==> src/rtl/key_pkg.sv <==
// Shared types and default timing for the multi-channel key conditioner.
package key_pkg;

  // Hold tracker states for one key channel
  typedef enum logic [1:0] {
    RELEASED = 2'd0,
    HELD     = 2'd1,
    REPEAT   = 2'd2
  } hold_state_t;

  // Default timing in clk cycles
  localparam int DEF_DEBOUNCE_CYCLES = 240_000;
  localparam int DEF_LONG_CYCLES     = 12_000_000;
  localparam int DEF_REPEAT_CYCLES   = 2_400_000;

  // Width of a counter that must hold values 0 .. n-1
  function automatic int cnt_width(input int n);
    return (n < 2) ? 1 : $clog2(n);
  endfunction

endpackage

==> src/rtl/key_channel.sv <==
// One key channel: 2-flop synchroniser, debounce filter, press/release pulses
// and the hold tracker that produces long-press and auto-repeat pulses.
module key_channel
  import key_pkg::*;
#(
  parameter int DEBOUNCE_CYCLES = DEF_DEBOUNCE_CYCLES,
  parameter int LONG_CYCLES     = DEF_LONG_CYCLES,
  parameter int REPEAT_CYCLES   = DEF_REPEAT_CYCLES,
  parameter bit REPEAT_EN       = 1'b1
) (
  input  logic clk,
  input  logic rst,
  input  logic key,
  output logic key_state,
  output logic key_press,
  output logic key_release,
  output logic key_long,
  output logic key_repeat
);

  localparam int DB_W     = cnt_width(DEBOUNCE_CYCLES);
  localparam int HOLD_MAX = (LONG_CYCLES > REPEAT_CYCLES) ? LONG_CYCLES : REPEAT_CYCLES;
  localparam int HOLD_W   = cnt_width(HOLD_MAX);

  localparam logic [DB_W-1:0]   DB_LAST   = DB_W'(DEBOUNCE_CYCLES - 1);
  localparam logic [HOLD_W-1:0] LONG_LAST = HOLD_W'(LONG_CYCLES - 1);
  localparam logic [HOLD_W-1:0] REP_LAST  = HOLD_W'(REPEAT_CYCLES - 1);

  logic              key_p0;
  logic              key_p1;
  logic              s;
  logic              differ;
  logic              accept;
  logic              acc_press;
  logic              acc_release;
  logic [DB_W-1:0]   db_cnt;

  hold_state_t       state_q;
  hold_state_t       state_d;
  logic [HOLD_W-1:0] hold_cnt;
  logic [HOLD_W-1:0] hold_cnt_d;
  logic              long_d;
  logic              repeat_d;

  // Synchroniser: pins idle high, so both flops reset to the released level
  always_ff @(posedge clk) begin
    if (!rst) begin
      key_p0 <= 1'b1;
      key_p1 <= 1'b1;
    end else begin
      key_p0 <= key;
      key_p1 <= key_p0;
    end
  end

  // Pins are active-low; everything past the synchroniser is active-high
  assign s           = ~key_p1;
  assign differ      = (s != key_state);
  assign accept      = differ && (db_cnt == DB_LAST);
  assign acc_press   = accept &&  s;
  assign acc_release = accept && !s;

  // Debounce filter: any sample matching the current level restarts the window
  always_ff @(posedge clk) begin
    if (!rst) begin
      db_cnt      <= '0;
      key_state   <= 1'b0;
      key_press   <= 1'b0;
      key_release <= 1'b0;
    end else begin
      if (!differ || accept) begin
        db_cnt <= '0;
      end else begin
        db_cnt <= db_cnt + DB_W'(1);
      end
      if (accept) begin
        key_state <= s;
      end
      key_press   <= acc_press;
      key_release <= acc_release;
    end
  end

  // Hold tracker state register
  always_ff @(posedge clk) begin
    if (!rst) begin
      state_q <= RELEASED;
    end else begin
      state_q <= state_d;
    end
  end

  // Hold tracker next state; a release always wins over long/repeat
  always_comb begin
    state_d = state_q;
    case (state_q)
      RELEASED: if (acc_press) state_d = HELD;
      HELD: begin
        if (acc_release) begin
          state_d = RELEASED;
        end else if (hold_cnt == LONG_LAST) begin
          state_d = REPEAT;
        end
      end
      REPEAT:   if (acc_release) state_d = RELEASED;
      default:  state_d = RELEASED;
    endcase
  end

  // Hold tracker outputs: counter update and long/repeat pulse requests
  always_comb begin
    hold_cnt_d = '0;
    long_d     = 1'b0;
    repeat_d   = 1'b0;
    case (state_q)
      HELD: begin
        if (!acc_release) begin
          if (hold_cnt == LONG_LAST) begin
            long_d = 1'b1;
          end else begin
            hold_cnt_d = hold_cnt + HOLD_W'(1);
          end
        end
      end
      REPEAT: begin
        if (!acc_release && REPEAT_EN) begin
          if (hold_cnt == REP_LAST) begin
            repeat_d = 1'b1;
          end else begin
            hold_cnt_d = hold_cnt + HOLD_W'(1);
          end
        end
      end
      default: hold_cnt_d = '0;
    endcase
  end

  // Registered hold counter and long/repeat pulses
  always_ff @(posedge clk) begin
    if (!rst) begin
      hold_cnt   <= '0;
      key_long   <= 1'b0;
      key_repeat <= 1'b0;
    end else begin
      hold_cnt   <= hold_cnt_d;
      key_long   <= long_d;
      key_repeat <= repeat_d;
    end
  end

endmodule

==> src/rtl/key_debounce_multi.sv <==
// N-channel push-button conditioner between active-low key pins and the
// code-lock control logic. Channels are independent copies of key_channel.
module key_debounce_multi
  import key_pkg::*;
#(
  parameter int N               = 2,
  parameter int DEBOUNCE_CYCLES = DEF_DEBOUNCE_CYCLES,
  parameter int LONG_CYCLES     = DEF_LONG_CYCLES,
  parameter int REPEAT_CYCLES   = DEF_REPEAT_CYCLES,
  parameter bit REPEAT_EN       = 1'b1
) (
  input  logic         clk,
  input  logic         rst,
  input  logic [N-1:0] key,
  output logic [N-1:0] key_state,
  output logic [N-1:0] key_press,
  output logic [N-1:0] key_release,
  output logic [N-1:0] key_long,
  output logic [N-1:0] key_repeat
);

  for (genvar i = 0; i < N; i++) begin : g_ch
    key_channel #(
      .DEBOUNCE_CYCLES (DEBOUNCE_CYCLES),
      .LONG_CYCLES     (LONG_CYCLES),
      .REPEAT_CYCLES   (REPEAT_CYCLES),
      .REPEAT_EN       (REPEAT_EN)
    ) u_ch (
      .clk         (clk),
      .rst         (rst),
      .key         (key[i]),
      .key_state   (key_state[i]),
      .key_press   (key_press[i]),
      .key_release (key_release[i]),
      .key_long    (key_long[i]),
      .key_repeat  (key_repeat[i])
    );
  end

endmodule

==> config.mk <==
export PLATFORM = asap7
export DESIGN_NAME = key_debounce_multi
export DESIGN_NICKNAME = d
export VERILOG_FILES = /design/src/rtl/key_pkg.sv /design/src/rtl/key_channel.sv /design/src/rtl/key_debounce_multi.sv
export SDC_FILE = /design/constraint.sdc
export NUM_CORES = 1
export LEC_CHECK = 0
export ABC_AREA = 1
export BUFFER_PORTS_ARGS = -buffer_cell BUFx4_ASAP7_75t_R
export CAP_MARGIN = 5
export CORE_ASPECT_RATIO = 0.75
export CORE_UTILIZATION = 55
export CORNER = TC
export DETAILED_ROUTE_END_ITERATION = 8
export PLACE_DENSITY = 0.8
export SLEW_MARGIN = 25
export SYNTH_ARGS = -nofsm -noshare
export SYNTH_HDL_FRONTEND = slang
export SYNTH_SLANG_ARGS = --single-unit
==> constraint.sdc <==
# times in ps, capacitances in fF
create_clock -name clk -period 551 [get_ports clk]
set_input_delay 55.1 -clock clk [delete_from_list [all_inputs] [get_ports clk]]
set_output_delay 55.1 -clock clk [all_outputs]
set_load 3 [all_outputs]
# Word level (Yosys, flattened, before mapping)
# Cells that the tools add are included.
# totals
wordCells,93
out_inout_bits,10
inputBits,4
reg_bits,102
# op_classes
n_eq_ne,18
bitwise,7
n_mux,24
add_sub_neg,4
reduce_logical,20
# ops
cell,count
24-bit two-way mux,8
24-bit one-hot mux with 2 select lines,2
24-bit by 1-bit adder with 24-bit output (second input constant),2
24-bit by 22-bit == test with 1-bit output (second input constant),2
24-bit == test (second input constant),2
18-bit by 1-bit adder with 18-bit output (second input constant),2
18-bit == test (second input constant),2
2-bit two-way mux,8
2-bit one-hot mux with 3 select lines,2
3-bit OR reduction,4
2-bit by 1-bit != test with 1-bit output (second input constant),4
1-bit NOT,7
1-bit logical AND,6
3-bit by 1-bit != test with 1-bit output (second input constant),2
3-bit AND reduction,2
2-bit by 1-bit == test with 1-bit output (second input constant),2
2-bit == test (second input constant),2
2-bit zero test,2
1-bit two-way mux,4
2-bit OR reduction,2
1-bit zero test,2
1-bit logical OR,2
1-bit != test,2

# Logic depth before layout (Yosys ltp)
# Gate-level depths: netlist of run 1.
# logic_depth
word_depth,6
ltp_mapped,11
mapped_depth_nobuf,10

# Cells and area by module
# A second synthesis of run 1 with hierarchy kept.
# unflattened
hier_cells,652
hier_area_um2,81.940
# by_module_without_submodules
mod,seq_area_each_um2,n_inst,area_each_um2,cells_per_inst
key_channel,14.872,2,40.970,326

# Worst setup path before layout of run 1
# Ideal clock, no wire load.
# synth_path
path_type,reg2reg
startpoint,reg g_ch[0].u_ch.db_cnt[0]
endpoint,reg g_ch[0].u_ch.hold_cnt[10]
synth_period_minus_slack_ps,303.5
required_ps,530.8
setup_ps,20.2
arrival_ps,283.3
path_slack_ps,247.5
path_stages_with_launch,12
n_path_buf,1
cell_sequence,DFFHQNx1 -> NOR2x2 -> NAND2x2 -> NOR2x1 -> NAND2x2 -> INVx2 -> NAND2x2 -> OAI21x1 -> NOR2x1 -> OAI21x1 -> BUFx12f -> NOR2x2
# synth_between
elab_chain_len,5
elab_cells_between_ends,6
classes_between,1 x eq/ne; 3 x mux; 2 x reduce/logical
# synth_lines
item,line_no,source
start: declaration,key_channel.sv:36,logic [DB_W-1:0] db_cnt;
start signal: assignment,key_channel.sv:74,db_cnt <= db_cnt + DB_W'(1);
18-bit == test (*),key_channel.sv:59,assign accept = differ && (db_cnt == DB_LAST);
1-bit logical AND (*),key_channel.sv:59,
1-bit logical AND (*),key_channel.sv:61,assign acc_release = accept && !s;
24-bit two-way mux (on tied branches),"key_channel.sv:126, key_channel.sv:117",
24-bit one-hot mux with 2 select lines (*),key_channel.sv:115,case (state_q)
end signal: assignment,key_channel.sv:145,hold_cnt <= hold_cnt_d;
end: declaration,key_channel.sv:40,logic [HOLD_W-1:0] hold_cnt;
# Mark *: on every way between the ends. The rest lies on a longest branch, timed or not.
# A chain may end at the register's enable or synchronous reset.

# Worst setup path after layout of run 1
# layout_path
startpoint,reg g_ch[0].u_ch.db_cnt[0]
endpoint,reg g_ch[0].u_ch.hold_cnt[23]
# The elaborated chain is that of the path after synthesis.

==> metrics.txt, run 1 <==
CTS Hold Buffers Added 0; Crit Path Category reg -> reg; drt first-iter violations 95; area share of the largest cell type after synthesis 35.0%; Top Ports 14; DRT Pass-1 Iters 4; CTS buffer count 9; compound-gate portion of the synthesized area 6.56%; Final Hold Fails 0; crit share post-route between 60 and 70%; GRT overflow 0; CP Max Fanout 24; Die X roughly 16 um; ys async rst share 0%; Total Power 0.343 mW; Clk pin slew, worst setup/hold paths 32 ps; largest net degree at the start of global routing 25; Residual DRC 0; worst slack, placed 205 ps; Avg Inst Size Synth 0.127 sq um; hold_ws 12.3 ps; clk sinks 102; worst vdd ir about 1400 uV; most instantiated cells after synthesis DFFHQNx1 (102), NOR2x1 (102), INVx1 (100); Slew HR 48.2%; htree depth 3; synthesized instance count 666; XOR/XNOR Fraction of Synth Area 8.31%; post-synth net total 670; fin nets 677; final setup margin 193 ps; CTS max path bufs 2; Core Area 151 sq um; initial core utilization 56.3%; Worst-Skew Late Latency 68 ps; startpoint types flip-flop; post-cts sizing count 0; Leakage Power approximately 73 nW; simple-gate share of the synthesized area 41.9%; Final Slew Violations 0; Wirelength per Cell 1.47 um; Worst EP required about 610 ps; Final TNS setup 0 ps; DRT antenna net count 0; sw frac between 20% and 30%; Rows 39; Total GRT Usage under 10%; vias per inst 6.32; area grow syn2layout 3.80%; post-synthesis cell area 84.9 sq um; routed wire length 1.11 mm; PortBufs 13; GPL Wtd Cong approximately 0.58; cell taking the most area after synthesis DFFHQNx1; area of the die 209 sq um; sequential area share after synthesis 35.0%; HP Class in -> reg; crit path time final roughly 360 ps; n_diodes 0; sequential power share 64.0%; Setup Skew just under 6 ps; Internal Dissipation 0.259 mW; status complete, no violations; first-pass GRT wire length 1.96 mm; Arrival @ worst endpoint 418 ps; Sw Pwr about 0.084 mW; Gate power share 2.7%; Worst Tran Pin Value 166 ps; vias in the first global route 4,614; CP Capture Type flip-flop; main combinational cell family by area after synthesis simple AND/OR/NAND/NOR gates; CTS root buffer BUFx4; Synth warnings 1; PD cells slightly below 4000 nW/um^2; adder-cell share of the synthesized area 0%; via count 4,780; clock power share 33.3%; endpoints failing setup 0; unrepaired setup endpoints after global routing false; Post-CTS Setup Inserts 0; fraction of layout cells with a size suffix above 1 23.5%; final instance area 88.1 sq um; Netlist cell types 30; largest cells by area after synthesis DFFHQNx1 (35%), NOR2x1 (11%), NAND2x1 (8.3%); Main synth FF type DFFHQNx1; FMAX between 2000 and 3000 MHz; detailed placer's ending HPWL about 880 um; die span in y 12.8 um; TritonCTS clock tree done; Placement Cell Area 86.4 sq um; # Max-Cap Violations 0; Yosys reg bits 102; Layout fillers 764
## cells in the final DEF (no fill, tap or decap)
cell,instances
OR4x1,4
XNOR2x2,10
INVx2,5
OAI21x1,16
INVx3,3
INVx5,1
CKINVDCx5p33,1
OR3x1,11
AOI211x1,3
OA211x2,1
NOR2x2,45
NAND2x2,5
OR2x2,4
NAND3x1,17
AND2x2,19
NOR2x1,102
BUFx3,2
OR5x1,1
AND3x1,36
AOI21x1,13
AND4x1,10
NAND3x2,1
AND5x1,1
XOR2x2,34
OA21x2,4
BUFx4,22
DFFHQNx1,102
NOR3x1,9
INVx1,100
NAND2x1,81
AO21x1,13
BUFx2,1
INVx6,1
## per-stage QoR
stage | util, % | cells
6_report | 58.5 | 756
5_1_grt | 58.5 | 756
4_1_cts | 58.5 | 756
3_5_place_dp | 57.3 | 740
3_3_place_gp | 57.3 | 740
2_1_floorplan | - | 666
## worst max-delay path, cell delays in order (launching register included)
cell and delay, ps:
DFFHQNx1 71, NOR2x2 22, NAND2x2 13, NOR2x1 20, NAND2x2 22, INVx2 14, NAND2x2 13, OAI21x1 19
NOR2x1 17, OAI21x1 13, BUFx3 76, NOR2x1 32
## sequential cells by signal (all words and copies together) (netlist names)
register / count
g_ch.u_ch.key_state: 2
g_ch.u_ch.hold_cnt: 48
g_ch.u_ch.key_press: 2
g_ch.u_ch.key_release: 2
g_ch.u_ch.key_long: 2
g_ch.u_ch.key_repeat: 2
g_ch.u_ch.db_cnt: 36
g_ch.u_ch.key_p0: 2
g_ch.u_ch.state_q: 4
g_ch.u_ch.key_p1: 2
## cells by family (layout without fill, tap and decap cells)
logic type / count (synthesis) / after routing
AOI/OAI and AO/OA: 50 / 50
xor gates and xnor gates: 44 / 44
and+or+nand+nor: 346 / 346
buffers and inverters: 124 / 136
DFF: 102 / 102
## layout make-up
class	instances	area [sq um]	share of cell area, %
multi-input cells	440	48.2	54.7
well taps	78	2.27	2.58
repair buffers	15	1.50	1.70
flip-flops and latches	102	29.7	33.8
inverters	105	4.67	5.30
clock buffers	10	0.991	1.13
clock inverters	6	0.758	0.861
## per-layer routing
layer / part of all wire (%) / global-route usage [%] / up-vias / wire length (um)
M2: 46 / 16.8 / 2555 / 507
M1: - / - / 2052 / -
M5: 1.5 / 1.20 / 0 / 17
M6: 0 / 0 / 0 / 0
M4: 5.6 / 2.59 / 21 / 62
M7: 0 / 0 / - / 0
M3: 47 / 13.5 / 152 / 525
## worst paths after layout
kind         slack (ps)                    from                   endpoint  depth (start not counted)
max                 193  g_ch[0].u_ch.db_cnt[0]  g_ch[0].u_ch.hold_cnt[23]                         11
min                  12                     rst        g_ch[1].u_ch.key_p1                          2
max reg2reg         193  g_ch[0].u_ch.db_cnt[0]  g_ch[0].u_ch.hold_cnt[23]                         11
min reg2reg          44     g_ch[0].u_ch.key_p0        g_ch[0].u_ch.key_p1                          1
## power groups by stage
stage	Clock, mW	Sequential, mW	Combinational, mW
after global routing	0.123	0.219	0.00967
after floorplan	0	0.229	0.00895
after CTS	0.116	0.219	0.00919
final	0.114	0.219	0.00920
after detailed placement	0	0.229	0.00917
after global placement	0	0.229	0.00907
No activity file was read; power rests on OpenSTA's default activity.
==> inputs of run 2 (changes only) <==
==> constraint.sdc (replaced) <==
# times in ps, capacitances in fF
create_clock -name clk -period 335 [get_ports clk]
set_input_delay 33.5 -clock clk [delete_from_list [all_inputs] [get_ports clk]]
set_output_delay 33.5 -clock clk [all_outputs]
set_load 3 [all_outputs]
==> metrics.txt, run 2 (synthesized netlist as in run 1, its figures left out) <==
Arrival @ worst endpoint 371 ps; area grow syn2layout 6.41%; DRT antenna net count 0; CTS root buffer BUFx4; DRT Pass-1 Iters 3; commonest non-fill, non-tap cells in the layout DFFHQNx1 (102), NOR2x1 (101), INVx1 (100); crit path time final ~320 ps; commonest non-fill, non-tap cell in the layout DFFHQNx1; register with the most flip-flops g_ch.u_ch.hold_cnt; CP Capture Type flip-flop; Final TNS setup 0 ps; Total GRT Usage slightly above 7%; number of flip-flops in the largest register 48; n_diodes 0; M4 wire len 58 um; drt first-iter violations 69; GPL Wtd Cong 0.566; vias in the first global route ~4,700; CP Max Fanout 8; Total Power 0.632 mW; Crit Path Category reg -> reg; Worst Tran Pin Value 74.4 ps; die span in y 12.8 um; final instance area 90.3 sq um; Max Used Layer M5; Leakage Power about 78 nW; fin nets 691; Post-Layout Cell Count 770; dpl cells 751; TritonCTS clock tree done; vias per inst 6.19; startpoint types flip-flop; M3 WL 554 um; routed wire length 1.13 mm; worst slack, placed 18.0 ps; top flop regs g_ch.u_ch.hold_cnt: 48 flops, g_ch.u_ch.db_cnt: 36 flops, g_ch.u_ch.state_q: 4 flops; via count around 4,800; endpoints failing setup 0; Setup Skew 6.74 ps; crit share post-route 94.7%; Final Slew Violations 0; worst vdd ir 3420 uV; htree depth 3; Final Hold Fails 0; Worst EP required 389 ps; Residual DRC 0; FMAX 3150 MHz; # Max-Cap Violations 0; CTS max path bufs 2; PD cells 7000 nW/um^2; GRT overflow 0; status complete, no violations; PortBufs 13; final setup margin 17.8 ps; initial core utilization 56.3%; Die X 16.3 um; fraction of layout cells with a size suffix above 1 approximately 25%; Core Area 151 sq um; unrepaired setup endpoints after global routing false; Clk pin slew, worst setup/hold paths 32 ps; CTS buffer count 9; Routed M2 length about 500 um; largest net degree at the start of global routing 25; first-pass GRT wire length about 2.0 mm; Worst-Skew Late Latency 69 ps; Slew HR 76.7%; Placement Cell Area 87.5 sq um; area of the die 209 sq um; Top Ports 14; Rows 39; detailed placer's ending HPWL between 800 and 900 um; HP Class in -> reg; Wirelength per Cell 1.47 um; clk sinks 102
[run 2: changes by cell type in the layout (fill, tap and decap cells not counted), sizes merged]
cell | before | now
BUF | 25 | 41
INV | 110 | 108
[run 2: cell type report]
| cell class | count | area (sq um) |
|---|---|---|
| clock buffers | 12 | 1.91 |
| clock inverters | 4 | 0.642 |
| multi-input cells | 440 | 48.2 |
| well taps | 78 | 2.27 |
| repair buffers | 29 | 2.86 |
| flip-flops and latches | 102 | 29.7 |
| fillers | 751 | 60.4 |
| inverters | 105 | 4.67 |
[run 2: routing by layer]
metal,global-route usage (%),vias up
M1,-,2080
M4,2.42,18
M7,0,-
M5,1.08,0
M3,14.2,99
M2,16.6,2569
M6,0,0
[run 2: metrics by stage]
stage	util, %	hold slack [ps]
after detailed placement	58.1	46.0
after global routing	59.9	4.32
final	59.9	8.13
after global placement	58.1	46.1
after floorplan	-	44.2
after CTS	59.9	5.91
[run 2: final timing paths]
kind | end | slack, ps | depth (start not counted) | start
hold / removal | g_ch[1].u_ch.key_p1 | 8 | 3 | rst
hold reg to reg | g_ch[0].u_ch.key_p1 | 42 | 1 | g_ch[0].u_ch.key_p0
setup reg to reg | g_ch[1].u_ch.hold_cnt[20] | 18 | 9 | g_ch[1].u_ch.hold_cnt[0]
setup / recovery | g_ch[1].u_ch.hold_cnt[20] | 18 | 9 | g_ch[1].u_ch.hold_cnt[0]
[run 2: critical path: stages (launching register included)]
cell and delay, ps:
DFFHQNx1 68, NOR2x1 29, NAND3x1 45, NOR2x2 32, NAND2x1 25, INVx1 16, NOR2x1 17, OAI21x1 15
BUFx3 38, NOR2x1 16
[run 2: report_power, final]
part | total (mW) | internal, mW | switching [mW]
Clock | 0.255 | 0.122 | 0.133
Sequential | 0.360 | 0.359 | 0.000988
Combinational | 0.0169 | 0.00611 | 0.0107
[run 2: timing repair]
item,in CTS,in global routing
gates resized for setup,0,1
hold buffers,3,0
setup buffers,0,0
endpoints found under the setup margin,0,1
hold endpoints to repair,5,0
